[src/rtl/cell_bist_sequencer.sv]
// Exhaustive truth-table BIST for an N_IN-input cell; a run takes 2**N_IN*(SETTLE_CYCLES+1) cycles start-to-done.
// No backpressure: start is honoured only in IDLE, results held until the next accepted start.
module cell_bist_sequencer #(
    parameter int                  N_IN          = 4,
    parameter int                  SETTLE_CYCLES = 2,
    parameter logic [2**N_IN-1:0]  EXPECTED      = 16'hFFFE
) (
    input  logic                 clk,
    input  logic                 rst_n,
    input  logic                 start,
    input  logic                 resp_in,
    output logic [N_IN-1:0]      vec_out,
    output logic                 busy,
    output logic                 done,
    output logic                 pass,
    output logic [2**N_IN-1:0]   signature,
    output logic                 fail_valid,
    output logic [N_IN-1:0]      fail_index
);

    localparam int              NV       = 2**N_IN;
    localparam logic [7:0]      CNT_LAST = 8'(SETTLE_CYCLES - 1);
    localparam logic [N_IN-1:0] IDX_LAST = '1;

    typedef enum logic [1:0] {
        ST_IDLE,
        ST_SETTLE,
        ST_SAMPLE
    } state_t;

    state_t            r_state, w_state_nxt;
    logic [N_IN-1:0]   r_idx, w_idx_nxt;
    logic [7:0]        r_cnt, w_cnt_nxt;
    logic [N_IN-1:0]   r_vec, w_vec_nxt;
    logic              r_busy, w_busy_nxt;
    logic              r_done, w_done_nxt;
    logic              r_pass, w_pass_nxt;
    logic [NV-1:0]     r_sig, w_sig_nxt;
    logic              r_fail_vld, w_fail_vld_nxt;
    logic [N_IN-1:0]   r_fail_idx, w_fail_idx_nxt;
    logic              w_mismatch;

    assign w_mismatch = (resp_in != EXPECTED[r_idx]);

    always_comb begin
        w_state_nxt    = r_state;
        w_idx_nxt      = r_idx;
        w_cnt_nxt      = r_cnt;
        w_vec_nxt      = r_vec;
        w_busy_nxt     = r_busy;
        w_done_nxt     = 1'b0;
        w_pass_nxt     = r_pass;
        w_sig_nxt      = r_sig;
        w_fail_vld_nxt = r_fail_vld;
        w_fail_idx_nxt = r_fail_idx;

        case (r_state)
            ST_IDLE: begin
                w_vec_nxt  = '0;
                w_busy_nxt = 1'b0;
                if (start) begin
                    w_state_nxt    = ST_SETTLE;
                    w_idx_nxt      = '0;
                    w_cnt_nxt      = '0;
                    w_busy_nxt     = 1'b1;
                    w_pass_nxt     = 1'b0;
                    w_sig_nxt      = '0;
                    w_fail_vld_nxt = 1'b0;
                    w_fail_idx_nxt = '0;
                end
            end
            ST_SETTLE: begin
                w_cnt_nxt = r_cnt + 8'd1;
                if (r_cnt == CNT_LAST)
                    w_state_nxt = ST_SAMPLE;
            end
            ST_SAMPLE: begin
                w_sig_nxt[r_idx] = resp_in;
                // Only the first mismatch of a run is recorded.
                if (w_mismatch && !r_fail_vld) begin
                    w_fail_vld_nxt = 1'b1;
                    w_fail_idx_nxt = r_idx;
                end
                w_cnt_nxt = '0;
                if (r_idx != IDX_LAST) begin
                    w_idx_nxt   = r_idx + 1'b1;
                    w_vec_nxt   = r_idx + 1'b1;
                    w_state_nxt = ST_SETTLE;
                end else begin
                    w_state_nxt = ST_IDLE;
                    w_busy_nxt  = 1'b0;
                    w_done_nxt  = 1'b1;
                    w_vec_nxt   = '0;
                    w_pass_nxt  = !(r_fail_vld || w_mismatch);
                end
            end
            default: begin
                w_state_nxt = ST_IDLE;
            end
        endcase
    end

    always_ff @(posedge clk or negedge rst_n) begin
        if (!rst_n) begin
            r_state    <= ST_IDLE;
            r_idx      <= '0;
            r_cnt      <= '0;
            r_vec      <= '0;
            r_busy     <= 1'b0;
            r_done     <= 1'b0;
            r_pass     <= 1'b0;
            r_sig      <= '0;
            r_fail_vld <= 1'b0;
            r_fail_idx <= '0;
        end else begin
            r_state    <= w_state_nxt;
            r_idx      <= w_idx_nxt;
            r_cnt      <= w_cnt_nxt;
            r_vec      <= w_vec_nxt;
            r_busy     <= w_busy_nxt;
            r_done     <= w_done_nxt;
            r_pass     <= w_pass_nxt;
            r_sig      <= w_sig_nxt;
            r_fail_vld <= w_fail_vld_nxt;
            r_fail_idx <= w_fail_idx_nxt;
        end
    end

    assign vec_out    = r_vec;
    assign busy       = r_busy;
    assign done       = r_done;
    assign pass       = r_pass;
    assign signature  = r_sig;
    assign fail_valid = r_fail_vld;
    assign fail_index = r_fail_idx;

endmodule

[config.mk]
export PLATFORM = ihp-sg13g2
export DESIGN_NAME = cell_bist_sequencer
export DESIGN_NICKNAME = d
export VERILOG_FILES = /design/src/rtl/cell_bist_sequencer.sv
export SDC_FILE = /design/constraint.sdc
export NUM_CORES = 1
export LEC_CHECK = 0
export BUFFER_PORTS_ARGS = -buffer_cell sg13g2_buf_2
export CORE_MARGIN = 25
export CORE_UTILIZATION = 50
export CTS_CLUSTER_SIZE = 7
export DETAILED_ROUTE_END_ITERATION = 12
export PLACE_DENSITY = 0.72
export SLEW_MARGIN = 25
export SYNTH_ARGS = -nofsm -noshare
export SYNTH_HDL_FRONTEND = slang
export SYNTH_SLANG_ARGS = --single-unit
[constraint.sdc]
create_clock -name clk -period 1.3 [get_ports clk]
set_input_delay 0.13 -clock clk [delete_from_list [all_inputs] [get_ports clk]]
set_output_delay 0.13 -clock clk [all_outputs]
set_load 0.01 [all_outputs]
**Word level (Yosys, flattened, before mapping)**

Memories as Yosys holds them, arrays and structs flattened.
Cells that the tools add are included.

- Register bits: 42
- ROM bits: 16
- Bits of input ports: 4
- Output and inout port bits: 28
- Logic and storage cells: 69
- Memories kept: 1

- $add $sub $neg: 2
- $lt $le $gt $ge: 2
- Equality and inequality tests: 10
- Muxes and demuxes: 29
- Reduce and logical (&&, ||, !) cells: 15

Memories:

| name | depth | bits a word | read ports | clocked after memory_dff | wr ports | line | RTL |
|---|---|---|---|---|---|---|---|
| (name not given) | 16 | 1 | 1 | 0 | 0 | 43 | `assign w_mismatch = (resp_in != EXPECTED[r_idx]);` |

Operator list:

| kind | number |
|---|---|
| one-hot mux 16 bit (2 select lines) | 1 |
| one-hot mux 4 bit (2 select lines) | 3 |
| one-hot mux 8 bit (3 select lines) | 1 |
| bitwise mux 16 bit | 1 |
| 2-to-1 mux 16 bit | 1 |
| 2-to-1 mux 4 bit | 4 |
| 2-to-1 mux 1 bit | 10 |
| != test 2 bit, second input constant | 5 |
| AND reduction 3 bit | 3 |
| adder 8 x 1 -> 8 bit, second input constant | 1 |
| == test 8 x 1 -> 1 bit, second input constant | 1 |
| 2-to-1 mux 8 bit | 1 |
| AND reduction 2 bit | 4 |
| one-hot mux 1 bit (2 select lines) | 3 |
| one-hot mux 2 bit (3 select lines) | 1 |
| < comparator 4 x 5 -> 1 bit, second input constant | 1 |
| adder 4 x 1 -> 4 bit, second input constant | 1 |
| demux 1 bit (select 4 bit) | 1 |
| greater-or-equal comparator 4 x 1 -> 1 bit, second input constant | 1 |
| 2-to-1 mux 2 bit | 2 |
| != test 4 bit, second input constant | 1 |
| nonzero test 3 bit | 1 |
| == test 2 x 1 -> 1 bit, second input constant | 1 |
| == test 2 bit, second input constant | 1 |
| other kinds (6) | 8 |

**Longest topological paths before layout**

Gate-level depths: netlist of run 1.

- Depth after elaboration: 7
- Gate-level depth with buffers: 6
- Gate-level depth less buffers: 4

**Worst setup path before layout of run 1**

OpenSTA, ideal clock, no wires.

- Path kind: register to register
- Start point: register r_idx[0]
- End point: register r_pass (netlist: pass)
- Setup time: 0.122 ns
- Data arrival time: 0.840 ns
- Data required time: 1.178 ns
- Slack: 0.338 ns
- Stages on the path, launching flop included: 6
- Buffers on the path: 1
- Period minus slack after synthesis: 0.962 ns
- Cell sequence: dfrbpq_1 > buf_4 > and2_1 > a21oi_1 > nor3_1 > mux2_1

- Longest elaborated chain between the ends: 7
- Elaborated cells on any way between the ends: 10
- Those cells by class: eq/ne: 3; mux: 3; reduce/logical: 3; memory: 1

RTL lines:

| what | line | RTL |
|---|---|---|
| start: declaration | 32 | `logic [N_IN-1:0] r_idx, w_idx_nxt;` |
| start signal: assignment | 117 | `r_idx <= w_idx_nxt;` |
| memory (16 x 1 bit) | n/a |  |
| 2-to-1 mux 1 bit (implied by the code) | 43 |  |
| != test 1 bit | 43 |  |
| logical OR 1 bit | 94 | `w_pass_nxt = !(r_fail_vld \|\| w_mismatch);` |
| logical NOT 1 bit | 94 |  |
| 2-to-1 mux 1 bit | 85 | `if (r_idx != IDX_LAST) begin` |
| one-hot mux 1 bit (2 select lines) | 57 | `case (r_state)` |
| end signal: assignment | 122 | `r_pass <= w_pass_nxt;` |
| end: declaration | 37 | `logic r_pass, w_pass_nxt;` |

Several ways; a longest one is shown, not always the timed one. The select of a mux whose other input is x is not followed.
A chain may end at the register's enable or synchronous reset.

**Worst setup path in the final report of run 1**

- Start point: register r_idx[0]
- End point: register r_sig[3] (netlist: signature[3])

- Longest elaborated chain between the ends: 6
- Elaborated cells on any way between the ends: 7
- Those cells by class: order compare: 2; mux: 4; reduce/logical: 1

RTL lines:

| what | line | RTL |
|---|---|---|
| < comparator 4 x 5 -> 1 bit (implied by the code) / greater-or-equal comparator 4 x 1 -> 1 bit (equally long branches) | 78 | `w_sig_nxt[r_idx] = resp_in;` |
| logical AND 1 bit (implied by the code) | 78 |  |
| 2-to-1 mux 1 bit (implied by the code) | 78 |  |
| demux 1 bit (select 4 bit) (*) | 78 |  |
| bitwise mux 16 bit (*) | 78 |  |
| one-hot mux 16 bit (2 select lines) (*) | 57 |  |
| end signal: assignment | 123 | `r_sig <= w_sig_nxt;` |
| end: declaration | 38 | `logic [NV-1:0] r_sig, w_sig_nxt;` |

Mark *: on every way between the ends. The rest lies on a longest branch, timed or not.

==> impl_results.md, run 1 <==
* Crit-path cells: buf_1, nand2_1, nor2_1, nand2_1, mux2_1
* 1st-iter DRT viols at 88
* Pwr per Cell Area at 799 nW/µm²
* Setup Skew at 6.94 ps
* Worst Path Required at 1410 ps
* ANT cells at 0
* TNS Setup at 0 ps
* Slowest stage delay, CP at 250 ps
* Most frequent cells in the layout: dfrbpq_1 (42), nand2_1 (34), buf_2 (32)
* Initial antenna violation count at 0
* CTS root buffer: buf_4
* DR vias at 1,717
* Post-Syn Area per Cell at 17.1 µm²
* I/O Pins at 32
* Commonest non-fill, non-tap cell in the layout: dfrbpq_1
* Synthesized cell area at 3990 µm²
* Num rows at 23
* Startpoint Class: flop
* Die X at 139 µm
* Max cap viols at 0
* Leak at 222 nW
* Drt pass-1 iters at 4
* Outcome: finished, final reports clean
* Yosys warning count at 1
* Crit-path max FO at 6
* Max Root-Sink Buffers at 2
* Worst min-delay path category: in2reg
* Slew Viols, Final at 0
* Share of cells above drive strength 1 at 17.4%
* Worst EP arrival at 1190 ps
* Port Buffers at 31
* Largest net degree at the start of global routing at 9
* H-tree Lvls at 3
* Dpl hpwl at 5330 µm
* Register area share after synthesis at 51.5%
* Area growth, synth to finish at 10.6%
* Final nets at 288
* Syn nets at 238
* CTS Hold Bufs at 0
* Tcrit/Tclk final at 82.9%
* Post-Route WL at 7000 µm
* Peak supply drop at 6.27 mV
* Fmax at 0.928 GHz
* Post_cts resized at 0
* N_taps at 0
* Worst skew pair latency at 230 ps
* GR Overflow Total at 0
* Number of global-route vias before repair at 1,785
* CTS tree: built
* GPL Wtd Cong at 0.493
* First-pass GRT wire length at 10,900 µm
* Final hold vios at 0
* Setup bufs post-CTS at 0
* Setup crit end kind: flop
* Antenna-violating nets left at 0
* Mapped Cells at 234
* Finished Core Util at 57.2%
* RSZ-0062 raised after global routing: no
* Crit path top cell by count: nand2_1
* Hold_ws at 98.1 ps
* Total GRT Usage at 5.00%
* Inst Count DP at 273
* Final setup viols at 0
* Least-Margin Pin Slew at 247 ps
* #FFs+latches synth at 42
* Initial Utilization at 51.7%
* Vias/cell at 5.96
* Slew headroom at 90.1%
* Die Ht at 139 µm
* Die area at 19,400 µm²
* Num Clock Sinks at 42
* Post-synth cell types at 31
* DRC at 0
* Num CTS Buffers at 9
* Reg clk slew, reported paths at 40 ps
* CP max stage cell: dfrbpq_1
* Layout Cells excl Fill at 288
* Fin crit period at 1080 ps
* Setup CP Type: reg2reg
* Pins over their fanout limit at 0
* Wire length per cell at 24.3 µm
* Core box area at 7720 µm²
metrics by stage:
step | power (W) | instance area, µm² | setup WS [ps]
3_5_place_dp | 0.00299 | 4250 | 248
4_1_cts | 0.00355 | 4420 | 227
2_1_floorplan | 0.00275 | 3990 | 338
5_1_grt | 0.00371 | 4420 | 117
6_report | 0.00353 | 4420 | 223
3_3_place_gp | 0.00298 | 4250 | 261
cells in the mapped netlist, drive strengths merged:
master	instances	area, µm²
nand2b	5	50.8
nand3	4	36.3
and2	19	172
nand2	35	258
nor2b	5	49.0
a21oi	9	81.6
nor4	3	43.5
xor2	1	14.5
nor2	14	105
a21o	1	12.7
a22oi	2	21.7
buf	15	191
nand4	2	21.8
nand3b	2	25.4
mux2	18	327
xnor2	5	72.6
nor3	15	158
inv	12	65.3
and3	1	12.7
dfrbpq	42	2060
o21ai	24	218
final timing paths:
path,from,to,slack [ps],cells past startpoint
max in group asynchronous,rst_n,r_idx[3],760,3
min in group asynchronous,rst_n,signature[9],160,1
max,r_idx[0],signature[3],220,5
min reg2reg,vec_out[2],vec_out[2],300,2
min,resp_in,fail_index[3],100,2
max reg2reg,r_idx[0],signature[3],220,5
cell families after synthesis:
kind of cell,synth area share (%)
xor gates and xnor gates,2.18
buffers and inverters,6.41
and+or+nand+nor,23.4
muxes,8.18
AOI/OAI and AO/OA,8.36
DFF,51.5
metal layers:
layer | track usage [%] | wire length (µm)
Metal5 | 0 | 0
Metal4 | 0 | 67
Metal3 | 8.54 | 3440
Metal2 | 11.8 | 3490
flip-flops by register name, summed over array words and instances, names as in the netlist:
register,flops
signature,16
r_cnt,8
fail_index,4
r_idx,4
vec_out,4
r_state,2
busy,1
done,1
fail_valid,1
pass,1
final cells by class:
cell class / count / area (µm²)
fillers: 445 / 3300
flip-flops and latches: 42 / 2060
multi-input cells: 165 / 1680
repair buffers: 54 / 450
clock buffers: 9 / 131
inverters: 12 / 65.3
clock inverters: 6 / 32.7
report_power, final:
group          switching, W  total [W]  internal (W)
clock              0.000293   0.000562      0.000268
sequential         0.000128    0.00217       0.00204
combinational      0.000480   0.000796      0.000316
total              0.000901    0.00353       0.00263
critical path, delay by kind of cell, from the launching register on:
kind / cells / cell delay, ps
buffers and inverters: 1 / 180
DFF: 1 / 250
muxes: 1 / 140
and+or+nand+nor: 3 / 400
Power figures use the tool's default switching activity.
==> inputs of run 2 (changes only) <==
Settings changed: PLACE_DENSITY 0.72 to 0.75.
Clock period 1.3 ns to 0.9 ns, I/O delays scaled along.
==> run 2 against run 1 <==
Net effect:
- final area increased by 14%
- first-iteration DRC count increased by 63%
- cell count increased by 18%
- die area unchanged
- the flow now finishes with violations (negative setup slack)
- register-to-register slack got worse by 250 ps
- global-route usage increased by 0.47 points
- power increased by 58%
- critical endpoint is now fail_index[0]
- non-clock buffer count increased by 50
- combinational power increased by 110%
- clock power increased by 47%
- count of clock-buffer cells in the layout increased by 1
==> impl_results.md, run 2 (synthesized netlist as in run 1, its figures left out) <==
* Outcome: finished with violations
* Failing checks: negative setup slack
* Initial antenna violation count at 0 (unchanged)
* Dpl hpwl at 5780 µm (+8.5%)
* TNS Setup at -176 ps (-176 ps)
* I/O Pins at 32 (unchanged)
* Wire length on Metal2 at 4230 µm (+21%)
* N_taps at 0 (unchanged)
* DRC at 0 (unchanged)
* GPL Wtd Cong at 0.497 (+0.79%)
* Wire length per cell at 22.6 µm (-6.9%)
* Sequential share of power at 55.7% (-5.8 points)
* Core box area at 7720 µm² (unchanged)
* Slew Viols, Final at 0 (unchanged)
* Tcrit/Tclk final at 103% (+20 points)
* Initial Utilization at 51.7% (unchanged)
* Fillers at 403 (-9.4%)
* Post-Route WL at 7670 µm (+9.6%)
* Setup Skew at 5.13 ps (-1.81 ps)
* Peak supply drop at 10.7 mV (+71%)
* Worst skew pair latency at 230 ps (about the same)
* Final setup viols at 11 (+11)
* Startpoint Class: flop
* Drt pass-1 iters at 4 (unchanged)
* Setup CP Type: reg2reg
* Final nets at 338 (+17%)
* Int Pwr at 0.00413 W (+57%)
* Final hold vios at 0 (unchanged)
* GR Overflow Total at 0 (unchanged)
* Largest register FFs at 16 (unchanged)
* Die area at 19,400 µm² (unchanged)
* RSZ-0062 raised after global routing: yes
* Combinational share of power at 29.5% (+6.9 points)
* Number of global-route vias before repair at 1,904 (+6.7%)
* Num Clock Sinks at 42 (unchanged)
* Fmax at 1.08 GHz (+16%)
* Slew headroom at 92.8% (+2.7 points)
* Num rows at 23 (unchanged)
* H-tree Lvls at 3 (unchanged)
* Worst min-delay path category: in2reg
* Die Ht at 139 µm (unchanged)
* Antenna-violating nets left at 0 (unchanged)
* Die X at 139 µm (unchanged)
* Pwr per Cell Area at 1110 nW/µm² (+39%)
* Num CTS Buffers at 9 (unchanged)
* CTS root buffer: buf_4
* Least-Margin Pin Slew at 180 ps (-67.5 ps)
* Largest net degree at the start of global routing at 9 (unchanged)
* Worst Path Required at 1020 ps (-390 ps)
* Max Root-Sink Buffers at 2 (unchanged)
* NetSw at 0.00145 W (+61%)
* Area occupied by multi-input gates at 1770 µm² (+5.6%)
* Commonest non-fill, non-tap cell in the layout: buf_1
* Clk network pwr share at 14.8% (-1.1 points)
* Worst EP arrival at 1050 ps (-140 ps)
* Min setup slack post-route at -27.7 ps (-250 ps)
* DR vias at 1,907 (+11%)
* Reg clk slew, reported paths at 40 ps (about the same)
* Design area at 5030 µm² (+14%)
* WL Metal4 at 144 µm (+110%)
* Port Buffers at 31 (unchanged)
* Flop-to-flop setup slack at -30 ps (-250 ps)
* ANT cells at 0 (unchanged)
* Vias/cell at 5.63 (-5.6%)
* Crit-path max FO at 4 (-2)
* Most frequent cells in the layout: buf_1 (52), buf_2 (45), dfrbpq_1 (36)
* First-pass GRT wire length at 12,000 µm (+9.2%)
* Total GRT Usage at 5.47% (+0.47 points)
* Max cap viols at 0 (unchanged)
* Switch share at 26.0% (+0.49 points)
* Leak at 196 nW (-12%)
* 1st-iter DRT viols at 143 (+63%)
* CTS tree: built
* Area growth, synth to finish at 25.9%
* Setup crit end kind: flop
* Fin crit period at 928 ps (-150 ps)
* Wire length on Metal3 at 3300 µm (-4.1%)
* Share of cells above drive strength 1 at 28.3% (+11 points)
* Placed cell area at 4600 µm² (+8.2%)
* Pins over their fanout limit at 0 (unchanged)
* Reg area at 2070 µm² (+0.53%)
## run 2: changes by cell type in the layout (fill, tap and decap cells not counted), sizes merged
cell | before | now
buf | 63 | 114
## run 2: path summary, 6_finish.rpt
| kind | startpoint | to | depth (start not counted) |
|---|---|---|---|
| min in group asynchronous | rst_n | signature[2] | 1 |
| max in group asynchronous | rst_n | signature[6] | 3 |
| worst min-delay path | resp_in | signature[1] | 2 |
| worst min register to register | vec_out[3] | vec_out[3] | 2 |
| worst max register to register | r_idx[2] | fail_index[0] | 4 |
| worst max-delay path | r_idx[2] | fail_index[0] | 4 |
## run 2: worst max-delay path: stages (launching register included)
cell	delay, ps
dfrbpq_2	200
nor4_2	180
xnor2_1	150
nand2_2	120
mux2_1	160
## run 2: repair_timing
item                                    in CTS  in global routing
endpoints found under the setup margin      28                 35
hold buffers                                 0                  0
gates resized for setup                      9                 25
pin swaps                                    7                 12
setup buffers                                4                  8
## run 2: cell type report
cell class	instances	area share (%)
flip-flops and latches	42	41.1
multi-input cells	165	35.3
repair buffers	104	18.9
clock buffers	10	2.74
inverters	12	1.33
clock inverters	6	0.649
## run 2: per-stage QoR
step | std cells | worst slack [ps] | util (%) | power [W] | hold slack (ps)
floorplan | 234 | -36.9 | - | 0.00399 | 187
global placement | 311 | -17.0 | 59.6 | 0.00454 | 278
detailed placement | 311 | -36.9 | 59.6 | 0.00458 | 283
CTS | 331 | -24.9 | 62.5 | 0.00545 | 87.5
global route | 339 | -81.4 | 65.1 | 0.00588 | 78.2
finish | 339 | -27.7 | 65.1 | 0.00558 | 95.7
## run 2: power by group through the flow
stage | logic [W] | clock network, W | registers (W)
finish | 0.00165 | 0.000827 | 0.00311
global route | 0.00182 | 0.000920 | 0.00313
CTS | 0.00151 | 0.000846 | 0.00310
detailed placement | 0.00146 | 0 | 0.00312
global placement | 0.00142 | 0 | 0.00312
floorplan | 0.000865 | 0 | 0.00312
## run 2: layer usage
metal   GRT usage, %  part of all wire, %  up-vias
Metal5             0                    0        -
Metal4             0                  1.9        0
Metal3          8.20                   43       31
Metal2          14.4                   55      857
Metal1             -                    -     1019
==> inputs of run 3 (changes only) <==
Settings changed: PLACE_DENSITY 0.75 to 0.72.
Clock period 0.9 ns to 1.1 ns, I/O delays scaled along.
==> run 3 against run 2 <==
Net effect:
- the run now ends clean
- die area stayed put
- sequential share of layout area rose by 4.8 points
- worst setup slack improved by 96 ps
- core utilization decreased by 7.2 points
- hold slack worse by 20 ps
- via count fell by 9.5%
- global-route usage decreased by 0.39 points
- power shrank 25%
- first-iteration DRC count shrank 29%
- sequential power decreased by 17%
- register-to-register slack better by 96 ps
- final area is 11% lower
- largest cell class unchanged
==> impl_results.md, run 3 (synthesized netlist as in run 1, its figures left out) <==
* Leak at 222 nW (+13%)
* Area growth, synth to finish at 12.1%
* Final nets at 294 (-13%)
* Setup CP Type: reg2reg
* Hold_ws at 75.5 ps (-20.3 ps)
* Int Pwr at 0.00313 W (-24%)
* Crit-path max FO at 7 (+3)
* Final Total Pwr at 0.00421 W (-25%)
* Total GRT Usage at 5.07% (-0.39 points)
* Initial Utilization at 51.7% (unchanged)
* Least-Margin Pin Slew at 277 ps (+96.7 ps)
* WL Metal4 at 88 µm (-39%)
* Final hold vios at 0 (unchanged)
* Num CTS Buffers at 9 (unchanged)
* Crit-path cells: and2_1, a21oi_1, nor3_1, mux2_1
* First-pass GRT wire length at 11,200 µm (-6.0%)
* Slew Viols, Final at 0 (unchanged)
* Pwr per Cell Area at 940 nW/µm² (-15%)
* Worst hold path depth at 2 (unchanged)
* Reg clk slew, reported paths at 40 ps (about the same)
* ANT cells at 0 (unchanged)
* Number of global-route vias before repair at 1,871 (-1.7%)
* Register-to-Register Path Depth at 4 (unchanged)
* N_taps at 0 (unchanged)
* Setup crit end kind: flop
* Setup Skew at 5.03 ps (-0.0993 ps)
* Design area at 4480 µm² (-11%)
* Outcome: finished, final reports clean
* Sequential share of power at 61.1% (+5.4 points)
* Die Ht at 139 µm (unchanged)
* Worst EP arrival at 1140 ps (+90 ps)
* Wire length on Metal2 at 3560 µm (-16%)
* Post-Route WL at 6950 µm (-9.4%)
* Most frequent cells in the layout: dfrbpq_1 (42), buf_2 (35), nand2_1 (33)
* RSZ-0062 raised after global routing: no
* Max cap viols at 0 (unchanged)
* Peak supply drop at 5.89 mV (-45%)
* Setup bufs post-CTS at 0 (-4)
* Commonest non-fill, non-tap cell in the layout: dfrbpq_1
* Post_cts resized at 0 (-9)
* Slew headroom at 89.0% (-3.9 points)
* Worst min-delay path category: in2reg
* CTS tree: built
* Pins over their fanout limit at 0 (unchanged)
* GPL Wtd Cong at 0.491 (-1.2%)
* CP max stage cell: dfrbpq_1
* Share of cells above drive strength 1 at 18.7% (-9.6 points)
* Worst Path Required at 1210 ps (+190 ps)
* H-tree Lvls at 3 (unchanged)
* 1st-iter DRT viols at 102 (-29%)
* Num Clock Sinks at 42 (unchanged)
* CTS root buffer: buf_4
* Drt pass-1 iters at 4 (unchanged)
* Vias/cell at 5.87 (+4.4%)
* Startpoint Class: flop
* Tcrit/Tclk final at 93.8% (-9.2 points)
* Num rows at 23 (unchanged)
* Antenna-violating nets left at 0 (unchanged)
* Switch share at 25.5% (-0.51 points)
* Combinational share of power at 23.3% (-6.2 points)
* Wire length on Metal3 at 3310 µm (+0.21%)
* Largest register FFs at 16 (unchanged)
* Clk network pwr share at 15.7% (+0.9 points)
* Fmax at 0.969 GHz (-10%)
* TNS Setup at 0 ps (+176 ps)
* Max Root-Sink Buffers at 2 (unchanged)
* Final setup viols at 0 (-11)
* Worst skew pair latency at 230 ps (about the same)
* Wire length per cell at 23.6 µm (+4.5%)
* Die X at 139 µm (unchanged)
* Placed cell area at 4310 µm² (-6.4%)
* Fin crit period at 1030 ps (+104 ps)
* CTS Hold Bufs at 0 (unchanged)
* Port Buffers at 31 (unchanged)
* GR Overflow Total at 0 (unchanged)
* Dpl hpwl at 5370 µm (-7.2%)
* DRC at 0 (unchanged)
* NetSw at 0.00107 W (-26%)
* Initial antenna violation count at 0 (unchanged)
* Inst Count DP at 279 (-10%)
* I/O Pins at 32 (unchanged)
* Slowest stage delay, CP at 250 ps (+50 ps)
* DR vias at 1,726 (-9.5%)
* Die area at 19,400 µm² (unchanged)
* Core box area at 7720 µm² (unchanged)
* Layout Cells excl Fill at 294 (-13%)
* Largest net degree at the start of global routing at 9 (unchanged)
==> run 3: routing by layer <==
layer   vias to the layer above  part of all wire [%]  track usage (%)
Metal1                      920                     -                -
Metal2                      788                    51             11.7
Metal3                       18                    48             8.85
Metal4                        0                   1.3                0
Metal5                        -                     0                0
==> run 3: critical path, delay by kind of cell, from the launching register on <==
kind	cells	cell delay (ps)
AO/OA/AOI/OAI	1	120
flip-flops	1	250
multiplexers	1	200
AND/OR/NAND/NOR	2	350
==> run 3: path summary, 6_finish.rpt <==
path	startpoint	endpoint	slack, ps
max reg2reg	r_idx[2]	pass	70
min	resp_in	fail_index[3]	80
min in group asynchronous	rst_n	signature[11]	90
min reg2reg	vec_out[1]	vec_out[1]	300
max in group asynchronous	rst_n	vec_out[2]	670
max	r_idx[2]	pass	70
==> run 3: final cells by class <==
cell class              instances  area, µm²
fillers                       428       3240
clock inverters                 6       32.7
inverters                      12       65.3
multi-input cells             165       1680
repair buffers                 60        506
flip-flops and latches         42       2060
clock buffers                   9        131
==> run 3: power groups by stage <==
stage          combinational, W  sequential (W)  clock (W)
6_report               0.000979         0.00257   0.000660
5_1_grt                 0.00110         0.00259   0.000738
4_1_cts                0.000983         0.00257   0.000676
3_5_place_dp           0.000976         0.00259          0
3_3_place_gp           0.000952         0.00259          0
2_1_floorplan          0.000699         0.00256          0
==> run 3: stage by stage <==
stage / setup slack, ps / util, %
final: 67.8 / 58.0
after floorplan: 138 / -
after global placement: 111 / 55.8
after global routing: 2.76 / 58.0
after CTS: 70.0 / 57.9
after detailed placement: 84.3 / 55.8
